File: src/rtl/pcie_phy_pkg.sv
// Shared definitions for the Gen3+ 128b/130b transmit path.
//   SYNC_DATA / SYNC_OS : sync header codes for data and ordered-set blocks
//   SKP_SYMBOL / SKP_END: SKP ordered-set filler and terminator symbols
//   sched_state_t       : block scheduler FSM states
package pcie_phy_pkg;

    localparam logic [1:0] SYNC_DATA  = 2'b10;
    localparam logic [1:0] SYNC_OS    = 2'b01;

    localparam logic [7:0] SKP_SYMBOL = 8'hAA;
    localparam logic [7:0] SKP_END    = 8'hE1;

    typedef enum logic [1:0] {
        S_DISABLED = 2'd0,
        S_READY    = 2'd1,
        S_STREAM   = 2'd2
    } sched_state_t;

endpackage

File: src/rtl/pcie_skp_timer.sv
// SKP insertion timer. Counts transferred non-SKP blocks and raises
// skp_pending once SKP_INTERVAL of them have gone out.
//   clk, reset   : clock, async active-high reset
//   count_en     : a non-SKP block transferred this cycle
//   clear        : a SKP block is being loaded (wins over count_en)
//   flush        : link disabled, restart the interval
//   skp_pending  : SKP due
module pcie_skp_timer #(
    parameter int unsigned SKP_INTERVAL = 370
) (
    input  logic clk,
    input  logic reset,
    input  logic count_en,
    input  logic clear,
    input  logic flush,
    output logic skp_pending
);

    localparam int unsigned CNT_W = $clog2(SKP_INTERVAL + 1);
    localparam logic [CNT_W-1:0] CNT_MAX = CNT_W'(SKP_INTERVAL);

    logic [CNT_W-1:0] count_q, count_d;
    logic             skp_pending_q;

    // Count saturates at the interval until a SKP is loaded.
    always_comb begin
        count_d = count_q;
        if (flush || clear) begin
            count_d = '0;
        end else if (count_en && (count_q != CNT_MAX)) begin
            count_d = count_q + 1'b1;
        end
    end

    always_ff @(posedge clk or posedge reset) begin
        if (reset) begin
            count_q       <= '0;
            skp_pending_q <= 1'b0;
        end else begin
            count_q       <= count_d;
            skp_pending_q <= (count_d == CNT_MAX);
        end
    end

    assign skp_pending = skp_pending_q;

endmodule

File: src/rtl/pcie_tx_block_scheduler.sv
// Block scheduler for the 128b/130b transmit path. Picks one block per
// cycle from the link-layer data stream, the LTSSM ordered-set request or
// a timed SKP, tags it with its sync header and holds it in a valid/ready
// output register. Ordered sets are only inserted between data streams.
//   clk, reset             : clock, async active-high reset
//   link_en                : LTSSM in a transmitting state
//   data_valid/in/last     : data stream source, data_ready accepts
//   os_req/os_payload      : ordered-set request, os_ack accepts
//   skp_pending            : SKP due, upstream should close the stream
//   blk_valid/sync/payload : output block, blk_ready accepts
module pcie_tx_block_scheduler
    import pcie_phy_pkg::*;
#(
    parameter int unsigned DATA_WIDTH   = 128,
    parameter int unsigned SKP_INTERVAL = 370
) (
    input  logic                  clk,
    input  logic                  reset,
    input  logic                  link_en,
    input  logic                  data_valid,
    input  logic [DATA_WIDTH-1:0] data_in,
    input  logic                  data_last,
    output logic                  data_ready,
    input  logic                  os_req,
    input  logic [DATA_WIDTH-1:0] os_payload,
    output logic                  os_ack,
    output logic                  skp_pending,
    output logic                  blk_valid,
    output logic [1:0]            blk_sync,
    output logic [DATA_WIDTH-1:0] blk_payload,
    input  logic                  blk_ready
);

    sched_state_t          state_q;
    logic                  blk_valid_q;
    logic [1:0]            blk_sync_q, blk_sync_d;
    logic [DATA_WIDTH-1:0] blk_payload_q, blk_payload_d;
    logic                  blk_is_skp_q;

    logic                  load_en;
    logic                  sel_skp, sel_os, sel_data, sel_idle, load;
    logic [DATA_WIDTH-1:0] skp_payload;

    assign load_en = link_en & (~blk_valid_q | blk_ready);

    always_comb begin
        skp_payload = '0;
        for (int i = 0; i < 12; i++) begin
            skp_payload[8*i +: 8] = SKP_SYMBOL;
        end
        skp_payload[8*12 +: 8] = SKP_END;
    end

    // Source select. S_DISABLED never loads; in S_STREAM the OS and SKP
    // sources are held off until the stream closes.
    always_comb begin
        sel_skp  = 1'b0;
        sel_os   = 1'b0;
        sel_data = 1'b0;
        sel_idle = 1'b0;
        if (load_en) begin
            case (state_q)
                S_READY: begin
                    if (skp_pending)     sel_skp  = 1'b1;
                    else if (os_req)     sel_os   = 1'b1;
                    else if (data_valid) sel_data = 1'b1;
                end
                S_STREAM: begin
                    if (data_valid) sel_data = 1'b1;
                    else            sel_idle = 1'b1;
                end
                default: ;
            endcase
        end
    end

    assign load       = sel_skp | sel_os | sel_data | sel_idle;
    assign data_ready = sel_data;
    assign os_ack     = sel_os;

    always_comb begin
        blk_sync_d    = (sel_data || sel_idle) ? SYNC_DATA : SYNC_OS;
        blk_payload_d = '0;
        if (sel_skp)       blk_payload_d = skp_payload;
        else if (sel_os)   blk_payload_d = os_payload;
        else if (sel_data) blk_payload_d = data_in;
    end

    always_ff @(posedge clk or posedge reset) begin
        if (reset) begin
            state_q       <= S_DISABLED;
            blk_valid_q   <= 1'b0;
            blk_sync_q    <= 2'b00;
            blk_payload_q <= '0;
            blk_is_skp_q  <= 1'b0;
        end else begin
            if (!link_en) begin
                state_q <= S_DISABLED;
            end else begin
                case (state_q)
                    S_DISABLED: state_q <= S_READY;
                    S_READY:    if (sel_data && !data_last) state_q <= S_STREAM;
                    S_STREAM:   if (sel_data && data_last)  state_q <= S_READY;
                    default:    state_q <= S_DISABLED;
                endcase
            end

            // Output slice: a held block drains even with link_en low.
            if (load) begin
                blk_valid_q   <= 1'b1;
                blk_sync_q    <= blk_sync_d;
                blk_payload_q <= blk_payload_d;
                blk_is_skp_q  <= sel_skp;
            end else if (blk_ready) begin
                blk_valid_q   <= 1'b0;
            end
        end
    end

    assign blk_valid   = blk_valid_q;
    assign blk_sync    = blk_sync_q;
    assign blk_payload = blk_payload_q;

    pcie_skp_timer #(
        .SKP_INTERVAL (SKP_INTERVAL)
    ) u_skp_timer (
        .clk         (clk),
        .reset       (reset),
        .count_en    (blk_valid_q & blk_ready & ~blk_is_skp_q),
        .clear       (sel_skp),
        .flush       (~link_en),
        .skp_pending (skp_pending)
    );

endmodule

File: config.mk
export PLATFORM = ihp-sg13g2
export DESIGN_NAME = pcie_tx_block_scheduler
export DESIGN_NICKNAME = d
export VERILOG_FILES = /design/src/rtl/pcie_phy_pkg.sv /design/src/rtl/pcie_skp_timer.sv /design/src/rtl/pcie_tx_block_scheduler.sv
export SDC_FILE = /design/constraint.sdc
export NUM_CORES = 1
export LEC_CHECK = 0
export ABC_AREA = 1
export BUFFER_PORTS_ARGS = -buffer_cell sg13g2_buf_2
export CORE_MARGIN = 25
export CORE_UTILIZATION = 35
export CTS_BUF_LIST = sg13g2_buf_8
export DETAILED_ROUTE_END_ITERATION = 16
export GPL_ROUTABILITY_DRIVEN = 0
export GPL_TIMING_DRIVEN = 0
export PLACE_DENSITY = 0.72
export SETUP_SLACK_MARGIN = 0.15
export SLEW_MARGIN = 20
export SYNTH_ARGS = -nofsm -noshare
export SYNTH_HDL_FRONTEND = slang
export SYNTH_SLANG_ARGS = --single-unit
export TNS_END_PERCENT = 20
File: constraint.sdc
create_clock -name clk -period 3.85 [get_ports clk]
set_clock_uncertainty 0.1 [all_clocks]
set_input_delay 0 -clock clk [delete_from_list [all_inputs] [get_ports clk]]
set_output_delay 0 -clock clk [all_outputs]
set_load 0.05 [all_outputs]
==> flow_summary.toml, run 1 <==
[logic_synthesis]
synth_nets = 940
yosysTopAreaCellShare = 0.604
synth_area_leaders = "dfrbpq_1 (60%), a22oi_1 (12%), o21ai_1 (6.3%)"
syn_area_per_cell_um2 = 17.3
synth_warnings = 1
synth_cell_type_count = 25
yosysTopAreaCell = "dfrbpq_1"
ys_seq_area_frac = 0.604
syn_area_um2 = 11700
synth_seq_cells = 144
synthCells = 677

[power]
powerDensity_nw_per_um2 = 344
p_leak_nw = 929
irDropWorstVdd_mv = 3.61

[layout]
most-common-layout-cells = "buf_2 (412), dlygate4sd3_1 (261), dfrbpq_1 (144), a22oi_1 (128), inv_1 (111)"
layout.nets = 1722
seq_area_um2 = 7050
final_cells = 1473
drive_gt1_frac = 0.333
nFillCells = 1408
n_antenna_cell = 0
multi_input_area_um2 = 3630
final_common_cell = "buf_2"
syn_to_final_growth_pct = 82.5

[detailed_routing]
drtPass1Iterations = 5
antenna_left = 0
drt_iter0_markers = 796
wire_per_inst_um = 36.0
vias = 8937
wl_um = 53000
avgViaCountPerCell = 6.07
drc_errors = 0

[worst_setup_path]
crit_required_ns = 3.92
critPathKind = "flop to flop"
crit_path_cell_trace = "nor2b_2, nor2_1, and4_1, buf_2, buf_2, buf_1, buf_1, buf_1, a22oi_1, dlygate4sd3_1, nand3_1"
worstSetupStartpointType = "flop"
crit_path_frequent_cell = "buf_1"
cp.arrival_ns = 2.43
max_stage_delay_ns = 0.44
cp-end-kind = "flop"
cpMaxStageDelayCell = "dlygate4sd3_1"
crit_fanout = 8

[global_routing]
antenna_found_initial = 0
grt_pass1_wl_um = 73000
grt_start_max_net_pins = 17
grt-ovfl-total = 0
track_usage = 0.122
first_global_vias = 8613

[run]
cap_violations = 0

[placed_design]
place_inst = 1147
place_hpwl_um = 34600
port_buffers = 396

[timing]
fin_crit_ns = 2.35
fmax_mhz = 425
drv_fanout = 1
rsz0062_at_grt = "no"
setup_tns_ns = 0
setup_violations = 0
worstMarginPinSlew_ns = 0.310
maxSlewViolCount = 0
max_slew_margin = 0.876
final-hold-violation-count = 0
min_period_over_period = 0.612

[hold_path]
hold_class = "input pin to flop"

[status]
violations = "max-fanout violations"
status = "finished with violations"

[clock_tree]
cts.path.max_buffers = 3
clock-root-buffer = "buf_8"
cts_tree = "done"
post-cts-setup-buffers = 0
cts.sink_count = 144
clk_pin_slew_worst_paths_ns = 0.03
cts_resized = 0
numCtsBuffers = 49
clkLatencyLatePin_ns = 0.30
clock_tree.htree_level_count = 5

[floorplanning]
start_util = 0.361
die-area_um2 = 54100
die_y_um = 233
die_x_um = 233
taps = 0
io_pins = 397
fp.coreArea_um2 = 32300
rows = 47
## worst max-delay path, delay by kind of cell, from the launching register on
family / cells / cell delay [ns]
AND/OR/NAND/NOR: 4 / 0.40
buffers and inverters: 6 / 1.39
flip-flops: 1 / 0.19
AO/OA/AOI/OAI: 1 / 0.14
## cells in the mapped netlist, drive strengths merged
cell and instances:
inv 100, o21ai 81, a21o 1, dfrbpq 144, a22oi 128, nand4 1, nor2b 4, nand3 59
and4 1, a21oi 4, nand2 74, nand2b 3, and3 1, buf 50, nor3 7, nor2 19
## metal layers
metal / GRT usage / vias to the layer above / wire [um]
Metal1: - / 4054 / -
Metal2: 0.321 / 4322 / 27100
Metal3: 0.167 / 561 / 20300
Metal4: 0.0214 / 0 / 5650
Metal5: 0 / - / 0
## final timing paths
path | startpoint | to | slack [ns] | cells past startpoint
max in group asynchronous | reset | blk_payload[42]$_DFFE_PP0P_ | 2.97 | 6
worst min-delay path | os_req | blk_sync[0]$_DFFE_PP0P_ | 0.04 | 5
worst min register to register | blk_payload[38]$_DFFE_PP0P_ | blk_payload[38]$_DFFE_PP0P_ | 0.20 | 2
min in group asynchronous | reset | blk_is_skp_q$_DFFE_PP0P_ | 0.10 | 4
worst max register to register | blk_valid$_DFFE_PP0P_ | blk_payload[23]$_DFFE_PP0P_ | 1.50 | 11
worst max-delay path | blk_valid$_DFFE_PP0P_ | blk_payload[23]$_DFFE_PP0P_ | 1.50 | 11
## report_power, final
| part | internal (mW) | switching (mW) | total [mW] |
|---|---|---|---|
| logic | 0.947 | 1.84 | 2.78 |
| clock network | 0.943 | 0.495 | 1.44 |
| registers | 2.89 | 0.222 | 3.12 |
| total | 4.78 | 2.55 | 7.34 |
## final cells by class
type	instances	area share
Sequential cell	144	0.331
Timing Repair Buffer	731	0.394
Multi-Input combinational cell	383	0.170
Clock inverter	16	0.00409
Clock buffer	49	0.0542
Inverter	100	0.0265
Buffer	50	0.0202
## metrics by stage
stage / worst slack (ns) / utilization / total power, mW / cell area, um^2 / hold slack, ns
2_1_floorplan: 1.09 / - / 4.63 / 11700 / 0.0290
3_3_place_gp: 0.0505 / 0.473 / 5.47 / 15300 / 0.0970
3_5_place_dp: 1.90 / 0.489 / 5.53 / 15800 / 0.102
4_1_cts: 1.51 / 0.650 / 7.22 / 21000 / -0.171
5_1_grt: 1.32 / 0.660 / 7.60 / 21300 / 0.0297
6_report: 1.50 / 0.660 / 7.34 / 21300 / 0.0372
## repair_timing
action	4_1_cts	5_1_grt
endpoints found under the hold margin	142	10
hold buffers	243	18
setup endpoints to repair	0	0
## cells by family after synthesis
| kind of cell | count (synthesis) | share of synthesized area |
|---|---|---|
| buffers and inverters | 150 | 0.0852 |
| and+or+nand+nor | 169 | 0.125 |
| DFF | 144 | 0.604 |
| AOI/OAI and AO/OA | 214 | 0.186 |
## registers in the layout, indices dropped and copies added (netlist names)
signal                   flops
blk_payload                128
blk_valid                    1
u_skp_timer.count_q          9
state_q                      2
blk_sync                     2
u_skp_timer.skp_pending      1
blk_is_skp_q                 1
No activity file was read; power rests on OpenSTA's default activity.
==> run 2: changes to the inputs <==
clock period = 2.33 ns   (was 3.85 ns; I/O delays follow)
==> flow_summary.toml, run 2 (same netlist as run 1, synthesis figures left out) <==
[status]
status = "finished with violations"
violations = "max-fanout violations"

[detailed_routing]
drtPass1Iterations = 5
top_layer_used = "Metal5"
drc_errors = 0
metal4_length_um = 6610
metal2_length_um = 26500
wire_per_inst_um = 36.3
drt_iter0_markers = 982
vias = 9091
wl_um = 53400
avgViaCountPerCell = 6.18
antenna_left = 0
wl_metal3_um = 20300

[worst_setup_path]
crit_path_cell_trace = "nor2b_2, nor2_1, and4_1, buf_2, buf_2, buf_4, buf_1, buf_1, a22oi_1, nand3_1, dlygate4sd3_1"
cpMaxStageDelayCell = "dlygate4sd3_1"
path_buf_inv = 6
critPathKind = "flop to flop"
cp-end-kind = "flop"
max_stage_delay_ns = 0.38
critPathTopFamily = "buffers and inverters"
crit_required_ns = 2.42
cp.arrival_ns = 2.20
crit_fanout = 8
worstSetupStartpointType = "flop"

[layout]
n_antenna_cell = 0
most-common-layout-cells = "buf_2 (418), dlygate4sd3_1 (261), dfrbpq_1 (144), a22oi_1 (128), inv_1 (110)"
syn_to_final_growth_pct = 82.6
fin_area_um2 = 21300
final_cells = 1471
drive_gt1_frac = 0.339
layout.nets = 1720
largest_reg_flops = 128
final_common_cell = "buf_2"

[global_routing]
grt-ovfl-total = 0
grt_pass1_wl_um = 73100
antenna_found_initial = 0
track_usage = 0.122
first_global_vias = 8899
grt_start_max_net_pins = 17

[power]
irDropWorstVdd_mv = 8.07
design_power_total_mw = 12.2
powerDensity_nw_per_um2 = 574
p_leak_nw = 929

[hold_path]
hold_class = "input pin to flop"

[clock_tree]
clkLatencyLatePin_ns = 0.30
clock-root-buffer = "buf_8"
clk_pin_slew_worst_paths_ns = 0.03
numCtsBuffers = 49
cts.sink_count = 144
cts.path.max_buffers = 3
cts_tree = "done"
clock_tree.htree_level_count = 5
post-cts-setup-buffers = 0

[run]
cap_violations = 0

[timing]
min_period_over_period = 0.907
fin_crit_ns = 2.11
rsz0062_at_grt = "yes"
fmax_mhz = 473
setup_tns_ns = 0
maxSlewViolCount = 0
worstMarginPinSlew_ns = 0.249
final-hold-violation-count = 0
setup_violations = 0
drv_fanout = 1
max_slew_margin = 0.901

[floorplanning]
die_y_um = 233
die_x_um = 233
die-area_um2 = 54100
io_pins = 397
start_util = 0.361
rows = 47
fp.coreArea_um2 = 32300
taps = 0

[placed_design]
place_hpwl_um = 34400
post_dp_cell_area_um2 = 15800
place_inst = 1145
port_buffers = 396
## run 2: per-layer routing
| layer | GRT usage | vias to the layer above |
|---|---|---|
| Metal5 | 0 | - |
| Metal4 | 0.0262 | 6 |
| Metal3 | 0.166 | 684 |
| Metal2 | 0.316 | 4355 |
| Metal1 | - | 4046 |
## run 2: worst register-to-register path, stage delays in order (launching register included)
cell and delay, ns:
dfrbpq_1 0.18, nor2b_2 0.10, nor2_1 0.08, and4_1 0.16, buf_2 0.10, buf_2 0.12
buf_4 0.17, buf_1 0.14, buf_1 0.23, a22oi_1 0.14, nand3_1 0.09, dlygate4sd3_1 0.38
## run 2: path summary, 6_finish.rpt
kind / from / slack [ns] / endpoint / cells after the start
hold / removal: os_req / 0.03 / blk_sync[0]$_DFFE_PP0P_ / 5
max in group asynchronous: reset / 1.39 / blk_payload[26]$_DFFE_PP0P_ / 6
min in group asynchronous: reset / 0.18 / u_skp_timer.count_q[8]$_DFF_PP0_ / 4
setup / recovery: blk_valid$_DFFE_PP0P_ / 0.22 / blk_payload[35]$_DFFE_PP0P_ / 11
setup reg to reg: blk_valid$_DFFE_PP0P_ / 0.22 / blk_payload[35]$_DFFE_PP0P_ / 11
hold reg to reg: blk_payload[8]$_DFFE_PP0P_ / 0.20 / blk_payload[8]$_DFFE_PP0P_ / 2
## run 2: power by group
group,internal (mW),switching (mW)
logic,1.66,3.04
clock network,1.56,0.828
registers,4.78,0.373
total,8.01,4.24
## run 2: repair_timing
action / in CTS / in global routing
endpoints found under the hold margin: 142 / 18
resized for setup: 0 / 10
hold buffers: 243 / 18
setup endpoints to repair: 0 / 62
## run 2: cell type report
cell class              instances  area [um^2]
fillers                      1418        11000
repair buffers                729         8400
flip-flops and latches        144         7050
multi-input cells             383         3630
clock buffers                  49         1160
inverters                     100          566
plain buffers                  50          430
clock inverters                16         87.1
## run 2: per-stage QoR
| stage | hold slack, ns | utilization | worst slack [ns] |
|---|---|---|---|
| 6_report | 0.0292 | 0.660 | 0.217 |
| 5_1_grt | 0.0233 | 0.660 | 0.0890 |
| 4_1_cts | -0.181 | 0.650 | 0.156 |
| 3_3_place_gp | 0.0979 | 0.473 | 0.191 |
| 3_5_place_dp | 0.103 | 0.489 | 0.432 |
| 2_1_floorplan | 0.0290 | - | 0.768 |
